==> config.mk <==
export PLATFORM = asap7
export DESIGN_NAME = ha_config_sequencer
export DESIGN_NICKNAME = d
export VERILOG_FILES = /design/src/rtl/ha_pkg.sv /design/src/rtl/ha_ctx_table.sv /design/src/rtl/ha_config_sequencer.sv
export SDC_FILE = /design/constraint.sdc
export NUM_CORES = 1
export LEC_CHECK = 0
export BUFFER_PORTS_ARGS = -buffer_cell BUFx2_ASAP7_75t_R
export CAP_MARGIN = 20
export CORE_MARGIN = 2
export CORE_UTILIZATION = 30
export CORNER = BC
export CTS_CLUSTER_DIAMETER = 15
export CTS_CLUSTER_SIZE = 14
export DETAILED_ROUTE_END_ITERATION = 8
export PLACE_DENSITY_LB_ADDON = 0.25
export SLEW_MARGIN = 20
export SYNTH_ARGS = -nofsm -noshare
export SYNTH_HDL_FRONTEND = slang
export SYNTH_SLANG_ARGS = --single-unit
==> constraint.sdc <==
# times in ps, capacitances in fF
create_clock -name clk -period 208 [get_ports clk]
set_input_delay 31.2 -clock clk [delete_from_list [all_inputs] [get_ports clk]]
set_output_delay 31.2 -clock clk [all_outputs]
set_load 1 [all_outputs]
==> src/rtl/ha_pkg.sv <==
// Shared types for the HA_CReg configuration sequencer: FSM states and
// the per-context table entry.
package ha_pkg;

   localparam int CTX_INST_W  = 3;
   localparam int CTX_DWELL_W = 8;

   typedef enum logic [1:0] {
      IDLE  = 2'd0,
      ISSUE = 2'd1,
      DWELL = 2'd2
   } seqState_t;

   typedef struct packed {
      logic [CTX_INST_W-1:0]  inst;
      logic [CTX_DWELL_W-1:0] dwell;
   } ctx_entry_t;

   // A dwell of 0 behaves like 1; returns the count loaded in ISSUE.
   function automatic logic [CTX_DWELL_W-1:0] issueCount(input logic [CTX_DWELL_W-1:0] dwell);
      return (dwell == '0) ? '0 : dwell - 1'b1;
   endfunction

endpackage

==> src/rtl/ha_ctx_table.sv <==
// Context register file: NUM_CTX entries, one write port, one
// asynchronous read port, cleared by reset.
module ha_ctx_table
   import ha_pkg::*;
#(
   parameter int NUM_CTX = 4,
   parameter int CTX_AW  = 2
) (
   input  logic              clk,
   input  logic              rst,
   input  logic              wrEn,
   input  logic [CTX_AW-1:0] wrAddr,
   input  ctx_entry_t        wrData,
   input  logic [CTX_AW-1:0] rdAddr,
   output ctx_entry_t        rdData
);

   ctx_entry_t entries [NUM_CTX];

   always_ff @(posedge clk) begin
      for (int i = 0; i < NUM_CTX; i++) begin
         if (rst)
            entries[i] <= '0;
         else if (wrEn && (wrAddr == CTX_AW'(i)))
            entries[i] <= wrData;
      end
   end

   assign rdData = entries[rdAddr];

endmodule

==> src/rtl/ha_config_sequencer.sv <==
// Steps the HA_CReg config input through a table of contexts, issuing a
// one-cycle enable pulse per context and holding it for its dwell count.
module ha_config_sequencer
   import ha_pkg::*;
#(
   parameter int Inst_BW  = CTX_INST_W,
   parameter int NUM_CTX  = 4,
   parameter int CTX_AW   = 2,
   parameter int DWELL_BW = CTX_DWELL_W
) (
   input  logic                clk,
   input  logic                rst,
   input  logic                cfg_valid,
   output logic                cfg_ready,
   input  logic [CTX_AW-1:0]   cfg_addr,
   input  logic [Inst_BW-1:0]  cfg_inst,
   input  logic [DWELL_BW-1:0] cfg_dwell,
   input  logic                start,
   input  logic [CTX_AW-1:0]   run_last,
   input  logic                stop,
   output logic                busy,
   output logic [CTX_AW-1:0]   ctx_idx,
   output logic                Config_Reg_EN,
   output logic [Inst_BW-1:0]  Config_Reg_InstIn
);

   seqState_t             state;
   logic [CTX_AW-1:0]     runLast;
   logic [CTX_AW-1:0]     ctxIdx;
   logic [CTX_AW-1:0]     nxtIdx;
   logic [DWELL_BW-1:0]   curDwell;
   logic [DWELL_BW-1:0]   cnt;
   logic                  en;
   logic [Inst_BW-1:0]    instIn;
   logic                  wrEn;
   logic                  goIssue;
   ctx_entry_t            wrEntry;
   ctx_entry_t            rdEntry;
   ctx_entry_t            nxtEntry;

   assign cfg_ready = !rst && (state == IDLE);
   assign busy      = !rst && (state != IDLE);
   assign wrEn      = cfg_valid && cfg_ready;

   assign wrEntry.inst  = cfg_inst;
   assign wrEntry.dwell = cfg_dwell;

   // The table is read one context ahead so the outputs can be registered.
   assign nxtIdx = (state == IDLE)      ? '0 :
                   (ctxIdx == runLast)  ? '0 : ctxIdx + 1'b1;

   ha_ctx_table #(
      .NUM_CTX (NUM_CTX),
      .CTX_AW  (CTX_AW)
   ) uTable (
      .clk    (clk),
      .rst    (rst),
      .wrEn   (wrEn),
      .wrAddr (cfg_addr),
      .wrData (wrEntry),
      .rdAddr (nxtIdx),
      .rdData (rdEntry)
   );

   // A write landing with start must reach the first issue, so bypass it.
   assign nxtEntry = (wrEn && (cfg_addr == nxtIdx)) ? wrEntry : rdEntry;

   always_comb begin
      goIssue = 1'b0;
      case (state)
         IDLE:    goIssue = start;
         ISSUE:   goIssue = !stop && (issueCount(curDwell) == '0);
         DWELL:   goIssue = !stop && (cnt == DWELL_BW'(1));
         default: goIssue = 1'b0;
      endcase
   end

   always_ff @(posedge clk) begin
      if (rst) begin
         state    <= IDLE;
         runLast  <= '0;
         ctxIdx   <= '0;
         curDwell <= '0;
         cnt      <= '0;
         en       <= 1'b0;
         instIn   <= '0;
      end else begin
         en <= 1'b0;
         if (goIssue) begin
            if (state == IDLE)
               runLast <= run_last;
            state    <= ISSUE;
            en       <= 1'b1;
            ctxIdx   <= nxtIdx;
            instIn   <= nxtEntry.inst;
            curDwell <= nxtEntry.dwell;
         end else begin
            case (state)
               ISSUE: begin
                  state <= stop ? IDLE : DWELL;
                  cnt   <= issueCount(curDwell);
               end
               DWELL: begin
                  if (stop)
                     state <= IDLE;
                  else
                     cnt <= cnt - 1'b1;
               end
               default: state <= IDLE;
            endcase
         end
      end
   end

   assign ctx_idx           = ctxIdx;
   assign Config_Reg_EN     = en;
   assign Config_Reg_InstIn = instIn;

endmodule

==> reports/metrics.yaml, run 1 <==
ioPinCount: 28
status: "complete, but fails checks"
reg2regPathDepth: 8
hpwl_um: 813
finalHoldViolCount: 0
highest_layer: "M5"
wl_m2_um: 479
max-clock-path-buffers: 2
clkLatencyLatePin_ps: 48
rsz0062_at_grt: "yes"
cp_data_required_time_ps: 247
p_switching_uw: 368
cts.clk_slew.worst_paths_ps: 18
clkPwrFrac_pct: 30.1
grt_pass1_vias: 3744
slew-limit-headroom_pct: 69.7
wl_per_cell_um: 1.78
drive_gt1_share_pct: 43.6
antenna_cells: 0
start_util_pct: 30.6
finalCriticalPeriod_ps: 219
postSynth.asyncResetShare_pct: 0
grt_max_degree: 33
dieArea_um2: 313
ys_ff_latch: 70
start_kind: "flip-flop"
cts_made_buffers: 9
die_h_um: 17.7
slowest_delay_ps: 46
vias_per_cell: 6.46
path_depth: 8
critPathMaxFanout: 6
holdPathEnd: "uTable.entries[1][0]"
drc: 0
seq_power_share_pct: 45.0
cts_tree: "done"
first_pass_iters: 4
grtUsageTotal_pct: 4.30
violations: "setup timing"
power.internal_uw: 924
final_cells: 609
drtIter0Drc: 64
utilization_pct: 36.0
postRouteWirelength_um: 1090
dp.cells: 576
port_buffers: 27
r2r-start: "curDwell[2]"
fin_skew_ps: 3.08
dieWidth_um: 17.7
rr_endpoint: "Config_Reg_InstIn[1]"
swShare_pct: 28.5
ys_warn_count: 1
vias: 3932
routed-wl-m3_um: 526
cts_max_level: 3
synth.cell_area_um2: 56.1
core-area_um2: 184
p_leak_nw: 45.4
critPathCaptureType: "flip-flop"
grt_pass1_wl_um: 1800
worst_slew_pin_slew_ps: 96.8
synthFlopType: "DFFHQNx1"
hold_depth: 3
power_density_nw_per_um2: 19500
nNetsFinal: 525
maxCapViolations: 0
syn_area_per_cell_um2: 0.127
rows: 50
cp_num_buf_inv: 2
wl_m4_um: 42
fin_ws_ps: -10.7
cp_cell_sequence: "BUFx6f, AND3x1, XOR2x2, MAJx2, AO21x2, BUFx6f, NOR2x2, OA31x2"
cp.arrival_ps: 258
critPathKind: "flip-flop to flip-flop"
antenna_left: 0
min_path_type: "input port to flip-flop"
finalCritPeriodShare_pct: 105
grt_overflow: 0
cts.sinks: 70
setup_viol: 19
place_congestion: 0.513
crit_top_cell: "BUFx6f"
syn_nets: 461
fmaxAchievable_mhz: 4570
clockRootBuffer: "BUFx4"
crit_slowest_cell: "DFFHQNx2"
r2r_slack_ps: -11
maxSlewViolCount: 0
max-vdd-ir-drop_uv: 6270
combPwrFrac_pct: 25.0
synth_cells: 441
holdCritStartpoint: "rst"
critPathTopFamily: "compound AO/OA/AOI/OAI gates"
yosysSeqAreaShare_pct: 36.4
area_delta_synth_final_pct: 17.8
synth.distinct_cells: 34
worst reg2reg max path: stages (launching register included):
cell and delay, ps:
DFFHQNx2 46, BUFx6f 15, AND3x1 22, XOR2x2 21
MAJx2 23, AO21x2 26, BUFx6f 18, NOR2x2 16
OA31x2 24
registers in the layout, indices dropped and copies added (netlist names):
signal             flops
state                  2
curDwell               8
runLast                2
Config_Reg_EN          1
ctx_idx                2
cnt                    8
Config_Reg_InstIn      3
uTable.entries        44
worst max path at each step:
stage,start,to,slack [ps]
floorplan,curDwell[4],Config_Reg_InstIn[0],-23
global placement,curDwell[1],state[0],-13
detailed placement,curDwell[0],Config_Reg_InstIn[2],-14
CTS,curDwell[2],Config_Reg_InstIn[1],-11
global route,curDwell[0],Config_Reg_EN,-15
finish,curDwell[2],Config_Reg_InstIn[1],-11
cells in the mapped netlist (2+ instances only):
| cell | number | share of area [%] |
|---|---|---|
| DFFHQNx1 | 70 | 36 |
| INVx1 | 56 | 4.4 |
| OA21x2 | 34 | 6.2 |
| NAND2x1 | 30 | 4.7 |
| OA211x2 | 30 | 6.2 |
| BUFx2 | 28 | 3.6 |
| OAI21x1 | 28 | 5.8 |
| OR3x1 | 26 | 4.1 |
| AO21x1 | 25 | 3.9 |
| AND2x2 | 20 | 3.1 |
| NOR2x1 | 20 | 3.1 |
| OA31x2 | 11 | 4.3 |
| AND3x1 | 8 | 1.2 |
| AND4x1 | 7 | 1.3 |
| AO32x1 | 7 | 1.5 |
| AOI21x1 | 5 | 1.0 |
| BUFx3 | 5 | 0.78 |
| XNOR2x2 | 5 | 1.4 |
| XOR2x2 | 4 | 1.1 |
| AO221x1 | 3 | 0.78 |
| AND5x1 | 2 | 0.42 |
| AND5x2 | 2 | 1.0 |
| BUFx6f | 2 | 0.52 |
| OR2x2 | 2 | 0.31 |
| OR5x1 | 2 | 0.42 |
stage by stage:
stage | setup WS, ps | area, um^2 | setup TNS, ps | hold WS [ps] | power, mW
2_1_floorplan | -23.0 | 56.3 | -294 | 34.8 | 0.847
3_3_place_gp | -12.8 | 62.6 | -207 | 44.6 | 0.912
3_5_place_dp | -14.1 | 62.6 | -238 | 44.8 | 0.914
4_1_cts | -10.6 | 65.7 | -159 | 8.11 | 1.30
5_1_grt | -15.3 | 66.1 | -246 | 7.99 | 1.33
6_report | -10.7 | 66.1 | -160 | 10.2 | 1.29
power groups by stage:
stage	clock network, mW	logic, mW	registers, mW
5_1_grt	0.411	0.339	0.583
3_3_place_gp	0	0.313	0.599
3_5_place_dp	0	0.315	0.599
4_1_cts	0.395	0.322	0.581
6_report	0.388	0.323	0.581
2_1_floorplan	0	0.249	0.598
cell usage in the layout, fill, tap and decap left out, types with 2 or more instances in the layout:
master	synthesis	final
DFFHQNx1	70	66
INVx1	56	56
BUFx2	28	38
OA21x2	34	34
BUFx3	5	34
OA211x2	30	30
NAND2x1	30	29
OAI21x1	28	28
OR3x1	26	26
AO21x1	25	25
NOR2x1	20	20
AND2x2	20	20
BUFx6f	2	14
OA31x2	11	11
BUFx4	0	9
AND3x1	8	8
AND4x1	7	7
AO32x1	7	7
AOI21x1	5	5
XNOR2x2	5	5
XOR2x2	4	4
DFFHQNx2	0	4
AO221x1	3	3
INVx3	0	3
BUFx4f	0	3
AND5x2	2	2
AND5x1	2	2
OR2x2	2	2
NOR2x2	1	2
OR5x1	2	2
repair_timing:
| item | CTS | global route |
|---|---|---|
| hold buffers | 11 | 0 |
| setup buffers | 1 | 4 |
| pin swaps | 12 | 4 |
| endpoints found under the hold margin | 28 | 0 |
| setup endpoints to repair | 20 | 23 |
| gates resized for setup | 6 | 4 |
| gates cloned | 2 | 0 |
cells by family (layout without fill, tap and decap cells):
logic type / after synthesis / count (layout) / synth area share, %
AND/OR/NAND/NOR: 122 / 123 / 20.3
AO/OA/AOI/OAI: 147 / 147 / 30.8
buffers and inverters: 92 / 159 / 9.76
flip-flops: 70 / 70 / 36.4
adder cells (fa/ha/maj): 1 / 1 / 0.234
XOR/XNOR: 9 / 9 / 2.57
final cells by class:
cell class | count | area, um^2
Timing Repair Buffer | 88 | 8.02
Fill cell | 891 | 118
Tap cell | 100 | 2.92
Sequential cell | 70 | 20.5
Clock inverter | 4 | 0.335
Multi-Input combinational cell | 280 | 30.5
Inverter | 56 | 2.45
Clock buffer | 11 | 1.47
metal layers:
metal,global-route usage [%],vias to the layer above
M7,0,-
M6,0,0
M5,1.64,0
M4,1.09,33
M3,8.48,97
M2,9.66,2156
M1,-,1646
Note: power is estimated with default switching activity, not from simulation.
==> inputs of run 2 (changes only) <==
==> constraint.sdc (replaced) <==
# times in ps, capacitances in fF
create_clock -name clk -period 240 [get_ports clk]
set_input_delay 36 -clock clk [delete_from_list [all_inputs] [get_ports clk]]
set_output_delay 36 -clock clk [all_outputs]
set_load 1 [all_outputs]
==> run 2 against run 1 <==
Against the previous run: the run now ends clean; non-clock buffer count is 33 lower; global-route usage shrank 0.27 points; critical path depth down 1; cell area fell by 5.2%; via count fell by 4.4%; setup slack better by 20 ps; sequential share of layout area increased by 1.6 points; register-to-register slack improved by 20 ps; sequential power shrank 13%; fmax is 5.3% lower; worst hold slack lost 6.0 ps; combinational power fell by 22%; critical path type unchanged; largest cell class unchanged.
==> reports/metrics.yaml, run 2 (synthesis gave the netlist of run 1 again) <==
cp_cell_sequence: "AND5x2, AO33x2, AND5x2, AO21x2, BUFx3, OR3x1, OA31x2"
vias: 3758  # -4.4%
max-vdd-ir-drop_uv: 3760  # -40%
nNetsFinal: 491  # -6.5%
rsz0062_at_grt: "no"
start_util_pct: 30.6  # unchanged
drc: 0  # unchanged
power_density_nw_per_um2: 18100  # -7.3%
worst_slew_pin_slew_ps: 102  # +4.77 ps
core-area_um2: 184  # unchanged
reg2regPathDepth: 7  # -1
critPathMaxFanout: 15  # +9
finalCriticalPeriod_ps: 231  # +12.2 ps
finalCritPeriodShare_pct: 96.2  # -8.9 points
fin_ws_ps: 9.08  # +19.8 ps
rr_endpoint: "Config_Reg_InstIn[0]"
grt_overflow: 0  # unchanged
setup_tns_ps: 0  # +160 ps
grt_pass1_wl_um: 1680  # -6.3%
finalHoldViolCount: 0  # unchanged
utilization_pct: 34.1  # -1.9 points
crit_slowest_cell: "DFFHQNx1"
ioPinCount: 28  # unchanged
area_delta_synth_final_pct: 11.7
hpwl_um: 784  # -3.5%
setup_viol: 0  # -19
fmaxAchievable_mhz: 4330  # -5.3%
grt_pass1_vias: 3424  # -8.5%
preCtsSetupSlack_ps: 6.36  # +20.4 ps
top_regs: "uTable.entries x44, cnt x8, curDwell x8"
cts_max_level: 3  # unchanged
start_kind: "flip-flop"
swShare_pct: 27.0  # -1.5 points
cts_made_buffers: 9  # unchanged
post_cts_resize_count: 0  # -6
critPathCaptureType: "flip-flop"
cts_setup_buffers: 0  # -1
rows: 50  # unchanged
vias_per_cell: 6.52  # +1.1%
maxCapViolations: 0  # unchanged
layout_common_cells: "DFFHQNx1, INVx1, OA21x2"
port_buffers: 27  # unchanged
holdCritStartpoint: "cfg_inst[0]"
layout_commonest_cell: "DFFHQNx1"
cp_data_required_time_ps: 279  # +32 ps
cts.sinks: 70  # unchanged
status: "complete, no violations"
power.internal_uw: 829  # -10%
clkLatencyLatePin_ps: 48  # about the same
cp.arrival_ps: 270  # +12 ps
die_h_um: 17.7  # unchanged
holdPathEnd: "uTable.entries[3][8]"
seq_power_share_pct: 44.5  # -0.5 points
drive_gt1_share_pct: 38.7  # -5.0 points
hold_buffers: 0  # -11
largest-register: "uTable.entries"
combPwrFrac_pct: 22.1  # -2.9 points
dieWidth_um: 17.7  # unchanged
slew-limit-headroom_pct: 68.3  # -1.5 points
fin_skew_ps: 3.01  # -0.0730 ps
placed_area_um2: 60.6  # -3.2%
dieArea_um2: 313  # unchanged
cts.clk_slew.worst_paths_ps: 18  # about the same
r2r-start: "curDwell[0]"
largest_reg_flops: 44  # unchanged
r2r_slack_ps: 9  # +20 ps
first_pass_iters: 2  # -2
critPathKind: "flip-flop to flip-flop"
crit_top_cell: "AND5x2"
final_area_um2: 62.7  # -5.2%
p_switching_uw: 306  # -17%
finalPower_mw: 1.14  # -12%
antenna_left: 0  # unchanged
wl_per_cell_um: 1.79  # +0.37%
min_path_type: "input port to flip-flop"
clockRootBuffer: "BUFx4"
cts_tree: "done"
grtUsageTotal_pct: 4.03  # -0.27 points
maxSlewViolCount: 0  # unchanged
hold_depth: 2  # -1
slowest_delay_ps: 56  # +10 ps
grt_max_degree: 34  # +3.0%
antenna_cells: 0  # unchanged
p_leak_nw: 41.3  # -9.0%
max-clock-path-buffers: 2  # unchanged
drtIter0Drc: 66  # +3.1%
clkPwrFrac_pct: 33.4  # +3.3 points
place_congestion: 0.544  # +6.0%
postRouteWirelength_um: 1030  # -5.1%
## run 2: changes by cell type in the layout (fill, tap and decap cells not counted), sizes merged
cell  previous run  this run
BUF             99        68
INV             60        59
NOR2            22        21
## run 2: area by class of cell
type / count / area (um^2)
Fill cell: 865 / 121
Sequential cell: 70 / 20.4
Timing Repair Buffer: 55 / 4.53
Clock inverter: 3 / 0.248
Multi-Input combinational cell: 279 / 30.3
Tap cell: 100 / 2.92
Inverter: 56 / 2.45
Clock buffer: 13 / 1.90
## run 2: power by group through the flow
stage	combinational, mW	clock, mW	sequential (mW)
final	0.251	0.379	0.506
after global routing	0.263	0.398	0.507
after CTS	0.252	0.386	0.506
after detailed placement	0.251	0	0.522
after global placement	0.249	0	0.522
after floorplan	0.214	0	0.518
## run 2: metrics by stage
stage                     std cells  hold slack [ps]
after detailed placement        560             44.7
after global placement          560             44.6
after global routing            576             1.59
after CTS                       576             2.88
after floorplan                 441             39.6
final                           576             4.23
## run 2: worst max-delay path by stage
stage,startpoint,to
global placement,curDwell[0],Config_Reg_InstIn[2]
floorplan,curDwell[2],Config_Reg_InstIn[0]
finish,curDwell[0],Config_Reg_InstIn[0]
CTS,curDwell[0],Config_Reg_InstIn[0]
detailed placement,curDwell[0],curDwell[0]
global route,curDwell[0],Config_Reg_InstIn[0]
## run 2: critical path: cells and delay by family, from the launching register on
| kind | cells | cell delay (ps) |
|---|---|---|
| AOI/OAI and AO/OA | 3 | 62 |
| buffers and inverters | 1 | 24 |
| DFF | 1 | 56 |
| and+or+nand+nor | 3 | 78 |
## run 2: per-layer routing
layer	routed length, um	track usage (%)	vias up
M1	-	-	1578
M2	492	9.66	2033
M3	458	7.24	125
M4	57	1.79	22
M5	22	1.01	0
M6	0	0	0
M7	0	0	-
==> inputs of run 3 (changes only) <==
--- a/config.mk
+++ b/config.mk
@@ -7,7 +7,7 @@
 export LEC_CHECK = 0
 export BUFFER_PORTS_ARGS = -buffer_cell BUFx2_ASAP7_75t_R
 export CAP_MARGIN = 20
-export CORE_MARGIN = 2
+export CORE_MARGIN = 1
 export CORE_UTILIZATION = 30
 export CORNER = BC
 export CTS_CLUSTER_DIAMETER = 15
==> run 3 against run 2 <==
Against the previous run: cell count is 0.35% lower; power is 5.8% lower; register-to-register slack hardly changed; die area is 21% lower; sequential cell count stayed put; critical path type unchanged; clock power is 17% lower; combinational power hardly changed.
==> reports/metrics.yaml, run 3 (synthesis gave the netlist of run 1 again) <==
port_buffers: 27  # unchanged
max-vdd-ir-drop_uv: 3220  # -14%
holdCritStartpoint: "cfg_dwell[0]"
start_util_pct: 30.6  # unchanged
dieWidth_um: 15.7  # -11%
layout_common_cells: "DFFHQNx1, INVx1, OA21x2"
wl_m4_um: 49  # -14%
finalCritPeriodShare_pct: 96.3  # about the same
grtUsageTotal_pct: 5.22  # +1.2 points
rr_endpoint: "ctx_idx[0]"
r2r-start: "curDwell[1]"
post_cts_resize_count: 0  # unchanged
cts.clk_slew.worst_paths_ps: 18  # about the same
min_path_type: "input port to flip-flop"
largest-register: "uTable.entries"
worst_slew_pin_slew_ps: 88.1  # -13.5 ps
top_regs: "uTable.entries x44, cnt x8, curDwell x8"
cts.sinks: 70  # unchanged
cts_tree: "done"
p_leak_nw: 40.6  # -1.8%
antenna_cells: 0  # unchanged
routed-wl-m3_um: 465  # +1.5%
hpwl_um: 759  # -3.2%
drtIter0Drc: 77  # +17%
first_pass_iters: 3  # +1
rows: 50  # unchanged
grt_overflow: 0  # unchanged
cts_made_buffers: 9  # unchanged
ioPinCount: 28  # unchanged
rsz0062_at_grt: "no"
maxSlewViolCount: 0  # unchanged
dieArea_um2: 246  # -21%
maxCapViolations: 0  # unchanged
holdPathEnd: "uTable.entries[3][0]"
finalCriticalPeriod_ps: 231  # +0.162 ps
grt_max_degree: 33  # -2.9%
vias: 3746  # -0.32%
place_congestion: 0.562  # +3.3%
critPathKind: "flip-flop to flip-flop"
fin_skew_ps: 3.18  # +0.171 ps
finalHoldViolCount: 0  # unchanged
setup_viol: 0  # unchanged
clkLatencyLatePin_ps: 47  # about the same
highest_layer: "M5"
largest_reg_flops: 44  # unchanged
antenna_left: 0  # unchanged
utilization_pct: 33.8  # -0.36 points
postRouteWirelength_um: 1010  # -2.2%
wl_per_cell_um: 1.75  # -1.9%
cts_setup_buffers: 0  # unchanged
core-area_um2: 184  # unchanged
layout_commonest_cell: "DFFHQNx1"
finalPower_mw: 1.07  # -5.8%
cp.arrival_ps: 266  # -4 ps
grt_pass1_wl_um: 1670  # -0.95%
max-clock-path-buffers: 2  # unchanged
status: "complete, no violations"
drive_gt1_share_pct: 38.4  # -0.26 points
final-seq-area_um2: 20.4  # unchanged
cp_data_required_time_ps: 275  # -5 ps
critPathMaxFanout: 15  # unchanged
setup_tns_ps: 0  # unchanged
power_density_nw_per_um2: 17200  # -4.8%
wl_m2_um: 462  # -6.1%
multi_input_area_um2: 30.3  # unchanged
clockRootBuffer: "BUFx4"
reg2regPathDepth: 7  # unchanged
critPathCaptureType: "flip-flop"
nNetsFinal: 489  # -0.41%
drc: 0  # unchanged
n_fill_cell: 877  # +1.4%
area_delta_synth_final_pct: 10.5
grt_pass1_vias: 3513  # +2.6%
hold_depth: 2  # unchanged
hold_buffers: 0  # unchanged
start_kind: "flip-flop"
r2r_slack_ps: 9  # about the same
vias_per_cell: 6.53  # about the same
cts_max_level: 3  # unchanged
slew-limit-headroom_pct: 72.5  # +4.2 points
fmaxAchievable_mhz: 4330  # about the same
die_h_um: 15.7  # -11%
-- run 3: layout make-up --
| type | count | area share, % |
|---|---|---|
| multi-input combinational | 279 | 48.8 |
| sequential | 70 | 32.9 |
| timing repair buffer | 53 | 6.93 |
| tap | 100 | 4.70 |
| inverter | 56 | 3.95 |
| clock buffer | 14 | 2.54 |
| clock inverter | 2 | 0.235 |
-- run 3: routing by layer --
metal / vias to the layer above / track usage [%]
M2: 2017 / 12.4
M7: - / 0
M1: 1574 / -
M5: 0 / 1.92
M4: 33 / 1.36
M3: 122 / 9.80
M6: 0 / 0
-- run 3: critical path, stage by stage, from the launching register on --
cell,delay (ps)
DFFHQNx1,52
AND5x2,28
AO33x2,31
AND5x2,25
AO21x2,22
BUFx3,23
OR3x1,26
AOI21x1,9
-- run 3: power by group --
part / leakage (nW) / total, mW / switching, mW / internal [mW]
combinational: 27.9 / 0.248 / 0.114 / 0.134
sequential: 11.4 / 0.506 / 0.0265 / 0.480
clock: 1.32 / 0.316 / 0.159 / 0.157
total: 40.6 / 1.07 / 0.299 / 0.771
-- run 3: stage by stage --
step                hold slack (ps)  setup WS, ps  area, um^2  std cells
floorplan                      39.6          8.06        56.1        441
global placement               44.6          9.01        60.3        558
detailed placement             44.8          7.38        60.3        558
CTS                            3.94          9.69        62.1        574
global route                   2.79          4.89        62.1        574
finish                         5.07          8.91        62.1        574
-- run 3: worst max-delay path by stage --
stage	depth (start not counted)	startpoint	slack (ps)	endpoint
finish	7	curDwell[1]	9	ctx_idx[0]
detailed placement	7	curDwell[1]	7	curDwell[5]
CTS	7	curDwell[1]	10	curDwell[5]
floorplan	7	curDwell[2]	8	Config_Reg_InstIn[0]
global placement	7	curDwell[1]	9	Config_Reg_InstIn[2]
global route	7	curDwell[1]	5	ctx_idx[0]
